==> src/rtl/uart_tx_arbiter.sv <==
// Round-robin arbiter sharing one UART_top transmit port among four byte sources.
// Frames are paced by a guard counter because UART_top exposes no busy flag.
module uart_tx_arbiter #(
  parameter int N_REQ        = 4,
  parameter int DATA_W       = 8,
  parameter int FRAME_CYCLES = 52083,
  parameter int CNT_W        = 20
) (
  input  logic                    clk,
  input  logic                    rst,
  input  logic [N_REQ-1:0]        req,
  input  logic [N_REQ*DATA_W-1:0] req_data,
  output logic [N_REQ-1:0]        gnt,
  output logic [DATA_W-1:0]       datain_ext,
  output logic                    new_in,
  output logic                    busy,
  output logic [1:0]              last_grant
);

  typedef enum logic [1:0] {
    IDLE,
    SEND,
    WAIT
  } state_t;

  localparam logic [CNT_W-1:0] CNT_LOAD = CNT_W'(FRAME_CYCLES - 1);

  state_t             state_q, state_d;
  logic [CNT_W-1:0]   cnt_q, cnt_d;
  logic [N_REQ-1:0]   gnt_q, gnt_d;
  logic [DATA_W-1:0]  data_q, data_d;
  logic               new_in_q, new_in_d;
  logic               busy_q, busy_d;
  logic [1:0]         last_q, last_d;

  logic               pick_vld;
  logic [1:0]         pick_idx;
  logic [1:0]         cand;

  // Scan from farthest to nearest so the nearest index after last_q wins.
  always_comb begin
    pick_vld = 1'b0;
    pick_idx = last_q;
    cand     = last_q;
    for (int k = 4; k >= 1; k--) begin
      cand = last_q + 2'(k);
      if (req[cand]) begin
        pick_vld = 1'b1;
        pick_idx = cand;
      end
    end
  end

  always_comb begin
    state_d  = state_q;
    cnt_d    = cnt_q;
    gnt_d    = '0;
    data_d   = data_q;
    new_in_d = 1'b0;
    last_d   = last_q;
    unique case (state_q)
      IDLE: begin
        if (pick_vld) begin
          gnt_d[pick_idx] = 1'b1;
          data_d  = req_data[pick_idx*DATA_W +: DATA_W];
          last_d  = pick_idx;
          state_d = SEND;
        end
      end
      SEND: begin
        new_in_d = 1'b1;
        cnt_d    = CNT_LOAD;
        state_d  = WAIT;
      end
      WAIT: begin
        if (cnt_q == '0) begin
          state_d = IDLE;
        end else begin
          cnt_d = cnt_q - 1'b1;
        end
      end
      default: begin
        state_d = IDLE;
      end
    endcase
    busy_d = (state_d != IDLE);
  end

  always_ff @(posedge clk) begin
    if (rst) begin
      state_q  <= IDLE;
      cnt_q    <= '0;
      gnt_q    <= '0;
      data_q   <= '0;
      new_in_q <= 1'b0;
      busy_q   <= 1'b0;
      last_q   <= 2'd3;
    end else begin
      state_q  <= state_d;
      cnt_q    <= cnt_d;
      gnt_q    <= gnt_d;
      data_q   <= data_d;
      new_in_q <= new_in_d;
      busy_q   <= busy_d;
      last_q   <= last_d;
    end
  end

  assign gnt        = gnt_q;
  assign datain_ext = data_q;
  assign new_in     = new_in_q;
  assign busy       = busy_q;
  assign last_grant = last_q;

endmodule

==> config.mk <==
export PLATFORM = asap7
export DESIGN_NAME = uart_tx_arbiter
export DESIGN_NICKNAME = d
export VERILOG_FILES = /design/src/rtl/uart_tx_arbiter.sv
export SDC_FILE = /design/constraint.sdc
export NUM_CORES = 1
export LEC_CHECK = 0
export BUFFER_PORTS_ARGS = -buffer_cell BUFx2_ASAP7_75t_R
export CAP_MARGIN = 20
export CORE_UTILIZATION = 55
export CORNER = BC
export DETAILED_ROUTE_END_ITERATION = 12
export PLACE_DENSITY = 0.8
export SYNTH_ARGS = -nofsm -noshare
export SYNTH_HDL_FRONTEND = slang
export SYNTH_SLANG_ARGS = --single-unit
==> constraint.sdc <==
# times in ps, capacitances in fF
create_clock -name clk -period 545 [get_ports clk]
set_input_delay 54.5 -clock clk [delete_from_list [all_inputs] [get_ports clk]]
set_output_delay 54.5 -clock clk [all_outputs]
set_load 5 [all_outputs]
* Word level (Yosys, flattened, before mapping) *
Index checks and enable logic that the tools add are counted.

storage, ports and cells
  register bits = 38
  input port bits = 38

operators by class
  $add $sub $neg = 4
  order comparisons = 6
  equality and inequality tests = 3
  shifts and indexed selects = 1
  muxes and demuxes = 23
  bitwise logic cells = 2
  reduce and logical (&&, ||, !) cells = 8

operators with widths
  kind                                                                           count
  20-bit one-hot mux with 2 select lines                                         1
  32-bit by 6-bit variable part select with 8-bit output                         1
  20-bit zero test                                                               1
  20-bit two-way mux                                                             1
  20-bit by 1-bit subtractor with 20-bit output (second input constant)          1
  2-bit by 3-bit less-than comparator with 1-bit output (second input constant)  5
  1-bit two-way mux                                                              10
  2-bit two-way mux                                                              5
  1-bit binary-select mux with 2-bit select                                      4
  2-bit one-hot mux with 3 select lines                                          1
  2-bit adder (second input constant)                                            2
  2-bit AND reduction                                                            2
  2-bit nonzero test                                                             2
  3-bit OR reduction                                                             1
  2-bit by 1-bit adder with 2-bit output (second input constant)                 1
  1-bit demux with 2-bit select                                                  1
  2-bit by 1-bit equality test with 1-bit output (second input constant)         1
  2-bit equality test (second input constant)                                    1
  2-bit by 1-bit >= comparator with 1-bit output (second input constant)         1
  2-bit zero test                                                                1
  2-bit inequality test (second input constant)                                  1
  1-bit NOT                                                                      2
  1-bit logical AND                                                              1

* Depth between registers and ports, before layout *
Gate-level depths: netlist of run 1.

  depth after elaboration = 10
  mapped depth = 7
  depth with buffers taken out = 5

* Least setup slack after synthesis of run 1 *
Ideal clock, no wire load.

  path type = flip-flop to flip-flop
  from = reg last_q[1], in the netlist last_grant[1]
  to = reg data_q[0], in the netlist datain_ext[0]
  library setup time = 15.2 ps
  arrival = 189.9 ps
  required time = 529.8 ps
  path slack = 339.9 ps
  cell stages (with the launch flop) = 8
  buffers on the path = 2
  period minus slack after synthesis = 205.1 ps
  cell sequence = DFFHQNx1 > INVx2 > OA211x2 > BUFx3 > OAI21x1 > BUFx3 > AO21x1 > OA211x2

between the ends
  word-level cells in the longest chain between the ends = 7

ends and longest elaborated chain
  what                                                                                                  line    source
  start: declaration                                                                                    34      logic [1:0] last_q, last_d;
  start signal: assignment                                                                              105     last_q <= last_d;
  2-bit adder / 1-bit binary-select mux with 2-bit select (equally long branches)                       46, 47
  1-bit binary-select mux with 2-bit select / 1-bit two-way mux (equally long branches)                 47      if (req[cand]) begin
  1-bit two-way mux (not written as such)                                                               47
  2-bit two-way mux / 1-bit two-way mux (equally long branches) (3 in series)                           47
  32-bit by 6-bit variable part select with 8-bit output / 2-bit AND reduction (equally long branches)  -
  end signal: assignment                                                                                102     data_q <= data_d;
  end: declaration                                                                                      31      logic [DATA_W-1:0] data_q, data_d;

Parallel ways exist; a longest one is shown, timed or not. The select of a mux whose other input is x is not followed.
A chain may end at the register's enable or synchronous reset.

* Worst setup path in the final report of run 1 *
  from = reg state_q[1]
  to = reg cnt_q[14]

between the ends
  word-level cells in the longest chain between the ends = 3

ends and longest elaborated chain
  what                                                                                          line  source
  start: declaration                                                                            28    state_t state_q, state_d;
  start signal: assignment                                                                      99    state_q <= state_d;
  2-bit equality test / 2-bit by 1-bit equality test with 1-bit output (equally long branches)  61    unique case (state_q)
  2-bit inequality test (no line) / 2-bit nonzero test (equally long branches)                  -
  2-bit AND reduction (no line)                                                                 -
  end signal: assignment                                                                        100   cnt_q <= cnt_d;
  end: declaration                                                                              29    logic [CNT_W-1:0] cnt_q, cnt_d;

Parallel ways exist; a longest one is shown, timed or not.

==> results.cfg, run 1 <==
[run_status]
status = complete, no violations

[worst_hold_path]
hp-class = input port to flip-flop
hold_path_end = cnt_q[10]$_SDFFE_PP0P_
hp-start = rst
hold_depth = 2

[setup_path]
critical_path_class = flip-flop to flip-flop
critPathSlowestCell = DFFHQNx1
crit_path_cell_trace = XOR2x2 > AND4x1 > OA31x2 > OR3x1 > AND4x1
r2r-start = state_q[1]$_SDFF_PP0_
r2r_slack_ps = 325
path_delay_family = flip-flops
rr_endpoint = cnt_q[14]$_SDFFE_PP0P_
cp_max_fo = 11
worstRegToRegCells = 5
path_buf_inv = 0
cp.arrival_ps = 251
crit_top_cell = AND4x1
critPathMaxStageDelay_ps = 72
cp-end-kind = flip-flop
required_ps = 576
start_kind = flip-flop

[flow_run]
maxCapViolations = 0

[pwr]
power.density_nw_per_um2 = 17160
p_leak_nw = 24.60
irDropWorstVdd_mv = 3.175
power_mw = 0.6761

[placed_design]
portBuffers = 53
dp_cells = 378
place_ws_ps = 309.9
place_hpwl_um = 521.6
gp_congestion = 0.5622

[sta]
fin_worst_skew_ps = 4.177
worst_slew_pin_slew_ps = 125.1
rsz0062_at_grt = false
slew_viol_final = 0
hold_viol_final = 0
slew-limit-headroom_pct = 60.92
period_share_pct = 40.43
final.setup.tns_ps = 0
min_period_ps = 220.3
setup_viol = 0
fmax_mhz = 4539
setup_slack_ps = 324.7

[synth]
ys_async_sr_fraction_pct = 0
ys_seq_elements = 38
ys_types = 32
avgSynthCellArea_um2 = 0.1216
yosys_warnings = 1
synth_area_um2 = 34.28
syn_inst = 282
syn_nets = 320
ys.flop_type = DFFHQNx1
synth_seq_area_share_pct = 32.33

[final_layout]
fin_cells = 386
n_fill_cell = 321
multi_input_area_um2 = 20.35
area.growth.synth_to_final_pct = 14.97
diodes = 0
seq_area_um2 = 11.08
layout.nets = 367
drive_above_1_share_pct = 42.73

[global_route]
grt_pass1_wl_mm = 1.144
grt_pass1_vias = 2595
grt_max_degree = 25
grt_use_total_pct = 8.944
grt_overflow_total = 0

[route]
wire_per_inst_um = 1.816
drcViolationCount = 0
routed_wl_um = 701
postRouteAntennaNets = 0
via_per_inst = 7.386
drt_iter0_drc = 45
firstDrtPassIters = 4
vias = 2851

[clock_tree]
postCtsSetupRepairBufs = 0
cts_sinks = 38
holdBufCountCts = 0
clock_latency_ps = 41
cts.path.max_buffers = 2
numCtsBuffers = 5
cts_root_buffer = BUFx2
htree_levels = 2
cts.clk_slew.worst_paths_ps = 28
cts_resized = 0
cts_tree = built

[floorplanning]
initial_core_util_pct = 57.91
die_area_um2 = 97.89
fp.dieH_um = 9.894
std_cell_rows = 28
ios = 54
fp.dieW_um = 9.894
core_um2 = 59.19
-- cells in the mapped netlist (9+ instances only) --
cell type / count / area (µm²)
AO21x1: 20 / 1.750
AND2x2: 19 / 1.662
OA21x2: 13 / 1.327
AND3x1: 15 / 1.312
OA211x2: 29 / 3.383
AND4x1: 14 / 1.429
AO221x1: 9 / 1.312
NOR2x1: 9 / 0.7873
NAND2x1: 13 / 1.137
INVx1: 33 / 1.443
DFFHQNx1: 38 / 11.08
OR3x1: 10 / 0.8748
-- stage by stage --
| stage | hold WS (ps) | instance area, µm² | util (%) |
|---|---|---|---|
| 4_1_cts | 32.31 | 39.41 | 66.58 |
| 3_3_place_gp | 44.78 | 38.51 | 65.05 |
| 5_1_grt | 30.50 | 39.41 | 66.58 |
| 3_5_place_dp | 44.86 | 38.51 | 65.05 |
| 6_report | 33.00 | 39.41 | 66.58 |
| 2_1_floorplan | 42.98 | 34.28 | - |
-- sequential cells by signal (all words and copies together), names as in the netlist --
name / cells
new_in: 1
cnt_q: 20
busy: 1
state_q: 2
datain_ext: 8
last_grant: 2
gnt: 4
-- placed cells by master, fill, tap and decap left out, types with 3 or more instances in the layout --
master / instances
BUFx2: 58
NAND2x1: 13
INVx1: 33
AND2x2: 19
AO21x1: 20
OR3x2: 3
NOR2x1: 9
OR5x1: 3
AND4x1: 14
AND3x1: 15
OR3x1: 10
OAI21x1: 5
OA21x2: 13
AND5x1: 5
AO221x1: 9
OA211x2: 29
AOI21x1: 8
DFFHQNx1: 38
OR2x2: 6
OR4x1: 4
-- worst register-to-register path, stage by stage, from the launching register on --
cell	delay [ps]
DFFHQNx1	72
XOR2x2	51
AND4x1	27
OA31x2	26
OR3x1	14
AND4x1	21
-- final cells by class --
class / count / area share (%)
flip-flops and latches: 38 / 28.12
well taps: 56 / 4.144
clock buffers: 7 / 2.109
inverters: 35 / 3.996
multi-input cells: 196 / 51.65
repair buffers: 53 / 9.804
clock inverters: 1 / 0.1850
-- layer usage --
| metal | up-vias | share of wire, % | global-route usage [%] | wire length, µm |
|---|---|---|---|---|
| M1 | 1122 | - | - | - |
| M3 | 199 | 46 | 16.09 | 319 |
| M7 | - | 0 | 0 | 0 |
| M4 | 55 | 9.8 | 2.811 | 69 |
| M6 | 0 | 0 | 0 | 0 |
| M5 | 0 | 6.0 | 4.134 | 42 |
| M2 | 1475 | 38 | 20.97 | 269 |
-- worst max path at each step --
stage	slack, ps	from	endpoint	cells past startpoint
6_report	325	state_q[1]$_SDFF_PP0_	cnt_q[14]$_SDFFE_PP0P_	5
5_1_grt	319	state_q[1]$_SDFF_PP0_	cnt_q[14]$_SDFFE_PP0P_	5
4_1_cts	327	state_q[1]$_SDFF_PP0_	cnt_q[14]$_SDFFE_PP0P_	5
3_5_place_dp	310	req[0]	datain_ext[7]$_SDFFE_PP0P_	5
3_3_place_gp	314	req[0]	datain_ext[7]$_SDFFE_PP0P_	5
2_1_floorplan	340	last_grant[1]$_SDFFE_PP1P_	datain_ext[0]$_SDFFE_PP0P_	7
-- power by group --
group / internal [mW] / switching, mW / total, mW
logic: 0.182 / 0.212 / 0.394
registers: 0.170 / 0.0369 / 0.207
clock network: 0.0383 / 0.0375 / 0.0758
-- kinds of logic (layout without fill, tap and decap cells) --
group	Yosys count	count (layout)	synth area share (%)
DFF	38	38	32.33
and+or+nand+nor	105	105	28.92
xor gates and xnor gates	4	4	1.872
buffers and inverters	48	96	8.294
AOI/OAI and AO/OA	87	87	28.58
(Power assumes the default switching activity.)
==> run 2, diff against run 1 <==
ABC_AREA = 1   (was default)
PLACE_DENSITY = 0.78   (was 0.8)
clock period = 210 ps   (was 545 ps; I/O delays follow)
==> run 2 against run 1 <==
  * The run now ends with negative setup slack unresolved
  * Worst hold slack got worse by 29 ps
  * Fmax fell by 1.6%
  * Highest routed layer unchanged
  * Design area rose by 33%
  * Count of clock-buffer cells in the layout rose by 1
  * Die area rose by 15%
  * Largest power group unchanged
  * Non-clock buffer count rose by 64
==> results.cfg, run 2 <==
[floorplanning]
fp.dieH_um = 10.60
ios = 54
std_cell_rows = 31
fp.dieW_um = 10.60
initial_core_util_pct = 57.00
die_area_um2 = 112.4
core_um2 = 71.41

[global_route]
grt_pass1_wl_mm = 1.372
grt_max_degree = 22
grt_use_total_pct = 9.301
grt_overflow_total = 0
grt_pass1_vias = 3265

[final_layout]
diodes = 0
n_fill_cell = 376
drive_above_1_share_pct = 38.51
layout_common_cells = BUFx2, AOI21x1, INVx1, BUFx3, OAI21x1
top_register = cnt_q
final_common_cell = BUFx2
layout.nets = 494
area.growth.synth_to_final_pct = 28.30
largest_reg_flops = 20
fin_cells = 519

[synth]
synthTopCellsByCount = INVx1, AOI21x1, OAI21x1
synth_fa_ha_area_share_pct = 0
yosys-top-cells-area = DFFHQNx1, AOI21x1, OAI21x1
synth_xor_area_share_pct = 3.582
ys_types = 28
synth-compound-area-share_pct = 31.55
ys.flop_type = DFFHQNx1
syn_nets = 385
ys_seq_elements = 38
synth_comb_area_leader = compound AO/OA/AOI/OAI gates
yosys_warnings = 1
synth_most_common_cell = INVx1
synth_area_um2 = 40.71
synth_simple_gate_area_share_pct = 27.01
ys_async_sr_fraction_pct = 0
avgSynthCellArea_um2 = 0.1173
synth_seq_area_share_pct = 27.22
syn_inst = 347
synthDominantCellAreaShare_pct = 27.22
yosysTopAreaCell = DFFHQNx1

[setup_path]
crit_path_cell_trace = BUFx3 > XOR2x1 > INVx2 > NOR2x2 > NOR2x2 > OAI21x1 > NOR2x2 > BUFx6f > OAI21x1 > AOI21x1 > NOR2x1 > AOI21x1
critPathCapture = datain_ext[6]$_SDFFE_PP0P_
start_kind = flip-flop
r2r-start = last_grant[0]$_SDFFE_PP1P_
crit_top_cell = NOR2x2
critPathMaxStageDelay_ps = 44
required_ps = 241
rr_endpoint = datain_ext[6]$_SDFFE_PP0P_
crit_start = last_grant[0]$_SDFFE_PP1P_
cp-end-kind = flip-flop
cp.arrival_ps = 255
critPathSlowestCell = DFFHQNx1
r2r_slack_ps = -14
critical_path_class = flip-flop to flip-flop
cp_max_fo = 7
worstRegToRegCells = 12

[sta]
fin_worst_skew_ps = 4.147
worst_slew_pin_slew_ps = 71.07
holdWs_ps = 3.801
fmax_mhz = 4464
min_period_ps = 224.0
slew_viol_final = 0
rsz0062_at_grt = true
slew-limit-headroom_pct = 77.79
setup_viol = 23
final.setup.tns_ps = -137.6
hold_viol_final = 0
period_share_pct = 106.7
setup_slack_ps = -14.01

[route]
via_per_inst = 6.224
firstDrtPassIters = 2
routed_wl_um = 814
drt_iter0_drc = 24
drcViolationCount = 0
postRouteAntennaNets = 0
vias = 3230
wire_per_inst_um = 1.568

[placed_design]
portBuffers = 53
dp_cells = 496
place_hpwl_um = 643.1
gp_congestion = 0.5498

[pwr]
irDropWorstVdd_mv = 11.77
p_leak_nw = 33.50
power.density_nw_per_um2 = 39920
power_mw = 2.085

[clock_tree]
htree_levels = 2
numCtsBuffers = 5
cts.path.max_buffers = 2
cts_root_buffer = BUFx2
clock_latency_ps = 40
cts_sinks = 38
cts_tree = built
cts.clk_slew.worst_paths_ps = 28

[run_status]
violations = negative setup slack
status = finished with violations

[worst_hold_path]
hp-class = input port to flip-flop

[flow_run]
maxCapViolations = 0
run 2: layout make-up:
type,instances,area (µm²),share of cell area (%)
Multi-Input combinational cell,240,25.70,49.22
Sequential cell,38,11.08,21.22
Timing Repair Buffer,117,10.26,19.65
Inverter,54,2.581,4.941
Tap cell,62,1.808,3.462
Clock buffer,8,0.7873,1.508
run 2: layer usage:
metal | wire [µm] | track usage [%] | up-vias
M1 | - | - | 1346
M2 | 277 | 18.54 | 1690
M3 | 430 | 20.34 | 156
M4 | 65 | 2.467 | 38
M5 | 41 | 3.586 | 0
M6 | 0 | 0 | 0
M7 | 0 | 0 | -
run 2: cells by family after synthesis:
group / count (synthesis)
and+or+nand+nor: 115
AOI/OAI and AO/OA: 116
xor gates and xnor gates: 9
DFF: 38
buffers and inverters: 69
run 2: worst min-delay path by stage:
stage / startpoint / endpoint / depth (start not counted) / slack (ps)
after floorplan: req_data[19] / datain_ext[3]$_SDFFE_PP0P_ / 2 / 26
after global placement: req_data[19] / datain_ext[3]$_SDFFE_PP0P_ / 3 / 38
after detailed placement: req_data[19] / datain_ext[3]$_SDFFE_PP0P_ / 3 / 39
after CTS: req_data[16] / datain_ext[0]$_SDFFE_PP0P_ / 5 / 3
after global routing: req_data[24] / datain_ext[0]$_SDFFE_PP0P_ / 4 / 3
final: req_data[24] / datain_ext[0]$_SDFFE_PP0P_ / 4 / 4
run 2: power by group:
part	total (mW)	internal [mW]	switching [mW]	leakage (nW)
clock	0.176	0.0818	0.0940	0.576
combinational	1.49	0.636	0.858	26.8
sequential	0.415	0.377	0.0381	6.12
total	2.08	1.10	0.990	33.5
run 2: metrics by stage:
stage / instance area [µm²] / worst slack (ps) / util (%)
CTS: 51.10 / -13.35 / 71.56
global route: 52.23 / -23.83 / 73.13
floorplan: 41.10 / -20.30 / -
finish: 52.23 / -14.01 / 73.13
global placement: 49.75 / -13.51 / 69.66
detailed placement: 49.75 / -16.95 / 69.66
run 2: what timing repair did:
action / in CTS / in global routing
pin swaps: 14 / 10
endpoints found under the setup margin: 11 / 27
gates cloned: 0 / 2
hold buffers: 3 / 0
resized for setup: 2 / 12
endpoints found under the hold margin: 9 / 0
setup buffers: 3 / 7
run 2: worst max-delay path: cells and delay by family (launching register included):
kind                   cells  cell delay, ps
AO/OA/AOI/OAI              4              45
XOR/XNOR                   1              22
buffers and inverters      3              50
flip-flops                 1              44
AND/OR/NAND/NOR            4              51
==> run 3, diff against run 2 <==
SETUP_SLACK_MARGIN = 30.0   (was default)
clock period = 220 ps   (was 210 ps; I/O delays follow)
==> run 3 against run 2 <==
  * The flow still finishes with violations (negative setup slack)
  * Combinational power hardly changed
  * Sequential share of layout area is 0.53 points lower
  * Utilization is 1.9 points higher
  * Largest power group unchanged
==> results.cfg, run 3 (same netlist as run 2, synthesis figures left out) <==
[floorplanning]
ios = 54
die_area_um2 = 112.4
fp.dieH_um = 10.60
std_cell_rows = 31
initial_core_util_pct = 57.00
fp.dieW_um = 10.60
core_um2 = 71.41

[global_route]
grt_pass1_vias = 3342
grt_pass1_wl_mm = 1.434
grt_max_degree = 30
grt_use_total_pct = 9.851
grt_overflow_total = 0

[final_layout]
final_common_cell = BUFx2
area.growth.synth_to_final_pct = 31.59
largest_reg_flops = 20
drive_above_1_share_pct = 40.35
n_fill_cell = 356
layout.nets = 498
finalInstanceArea_um2 = 53.57
top_register = cnt_q
diodes = 0
layout_common_cells = BUFx2, AOI21x1, INVx1

[flow_run]
maxCapViolations = 0

[clock_tree]
cts_sinks = 38
cts_root_buffer = BUFx2
numCtsBuffers = 5
htree_levels = 2
clock_latency_ps = 40
cts_tree = built
cts.clk_slew.worst_paths_ps = 29
cts.path.max_buffers = 2

[run_status]
violations = negative setup slack
status = finished with violations

[setup_path]
crit_path_cell_trace = BUFx6f > XOR2x1 > INVx2 > NOR2x2 > NOR2x2 > BUFx6f > AOI21x1 > BUFx6f > OAI21x1 > AOI21x1 > NOR2x1 > AOI21x1
start_kind = flip-flop
cp-end-kind = flip-flop
critPathSlowestCell = DFFHQNx1
critPathMaxStageDelay_ps = 43
critical_path_class = flip-flop to flip-flop
cp.arrival_ps = 260
cp_max_fo = 7
required_ps = 251

[sta]
slew-limit-headroom_pct = 78.33
final.setup.tns_ps = -61.83
setup_slack_ps = -8.742
fmax_mhz = 4372
setup_viol = 13
hold_viol_final = 0
worst_slew_pin_slew_ps = 69.33
slew_viol_final = 0
min_period_ps = 228.7
rsz0062_at_grt = true
period_share_pct = 104.0
fin_worst_skew_ps = 3.625

[pwr]
power.density_nw_per_um2 = 39270
seqPwrFrac_pct = 18.9
pwr-share-clk_pct = 9.2
p_leak_nw = 35.01
internal_power_mw = 1.114
p_sw_share_pct = 47.02
p_sw_mw = 0.9891
p_comb_share_pct = 71.9
irDropWorstVdd_mv = 11.72

[route]
via_per_inst = 6.289
drcViolationCount = 0
postRouteAntennaNets = 0
vias = 3289
wire_per_inst_um = 1.656
routed_wl_um = 866
drt_iter0_drc = 29
firstDrtPassIters = 4

[placed_design]
gp_congestion = 0.5515
portBuffers = 53
placed_area_um2 = 49.53
place_ws_ps = -7.809
place_hpwl_um = 636.4

[worst_hold_path]
hp-class = input port to flip-flop
## run 3: path summary, 6_finish.rpt
| path | startpoint | end | slack (ps) | cells past startpoint |
|---|---|---|---|---|
| worst max register to register | last_grant[0]$_SDFFE_PP1P_ | datain_ext[6]$_SDFFE_PP0P_ | -9 | 12 |
| worst min-delay path | req_data[29] | datain_ext[5]$_SDFFE_PP0P_ | 4 | 5 |
| worst max-delay path | last_grant[0]$_SDFFE_PP1P_ | datain_ext[6]$_SDFFE_PP0P_ | -9 | 12 |
| worst min register to register | datain_ext[6]$_SDFFE_PP0P_ | datain_ext[6]$_SDFFE_PP0P_ | 47 | 2 |
## run 3: stage by stage
step,std cells,power (mW),util [%],hold WS [ps]
after global placement,488,1.756,69.35,39.51
after CTS,516,2.033,73.58,3.721
final,523,2.104,75.01,4.126
after floorplan,347,1.529,-,26.55
after global routing,523,2.170,75.01,3.353
after detailed placement,488,1.766,69.35,40.02
## run 3: layout make-up
type	count	area, µm²	area share, %
multi-input combinational	240	26.19	48.88
timing repair buffer	119	10.80	20.17
tap	62	1.808	3.375
timing repair inverter	2	0.1458	0.2722
sequential	38	11.08	20.69
clock buffer	7	0.8748	1.633
clock inverter	1	0.07290	0.1361
inverter	54	2.595	4.845
## run 3: power by group through the flow
| stage | registers [mW] | logic, mW | clock network (mW) |
|---|---|---|---|
| detailed placement | 0.408 | 1.36 | 0 |
| global placement | 0.407 | 1.35 | 0 |
| finish | 0.397 | 1.51 | 0.194 |
| global route | 0.401 | 1.57 | 0.201 |
| CTS | 0.397 | 1.44 | 0.195 |
| floorplan | 0.409 | 1.12 | 0 |
## run 3: critical path, delay by kind of cell (launching register included)
family | cells | cell delay (ps)
buffers and inverters | 4 | 68
flip-flops | 1 | 43
AND/OR/NAND/NOR | 3 | 35
XOR/XNOR | 1 | 26
AO/OA/AOI/OAI | 4 | 44
## run 3: layer usage
layer	vias to the layer above	track usage [%]	routed length (µm)
M1	1352	-	-
M2	1748	18.91	288
M3	153	22.21	478
M4	36	2.794	63
M5	0	3.586	35
M6	0	0	0
M7	-	0	0
## run 3: timing repair
action / in CTS / in global routing
hold endpoints to repair: 2 / 0
setup buffers: 12 / 6
resized for setup: 16 / 5
gates cloned: 6 / 1
endpoints found under the setup margin: 35 / 36
pin swaps: 15 / 17
hold buffers: 2 / 0
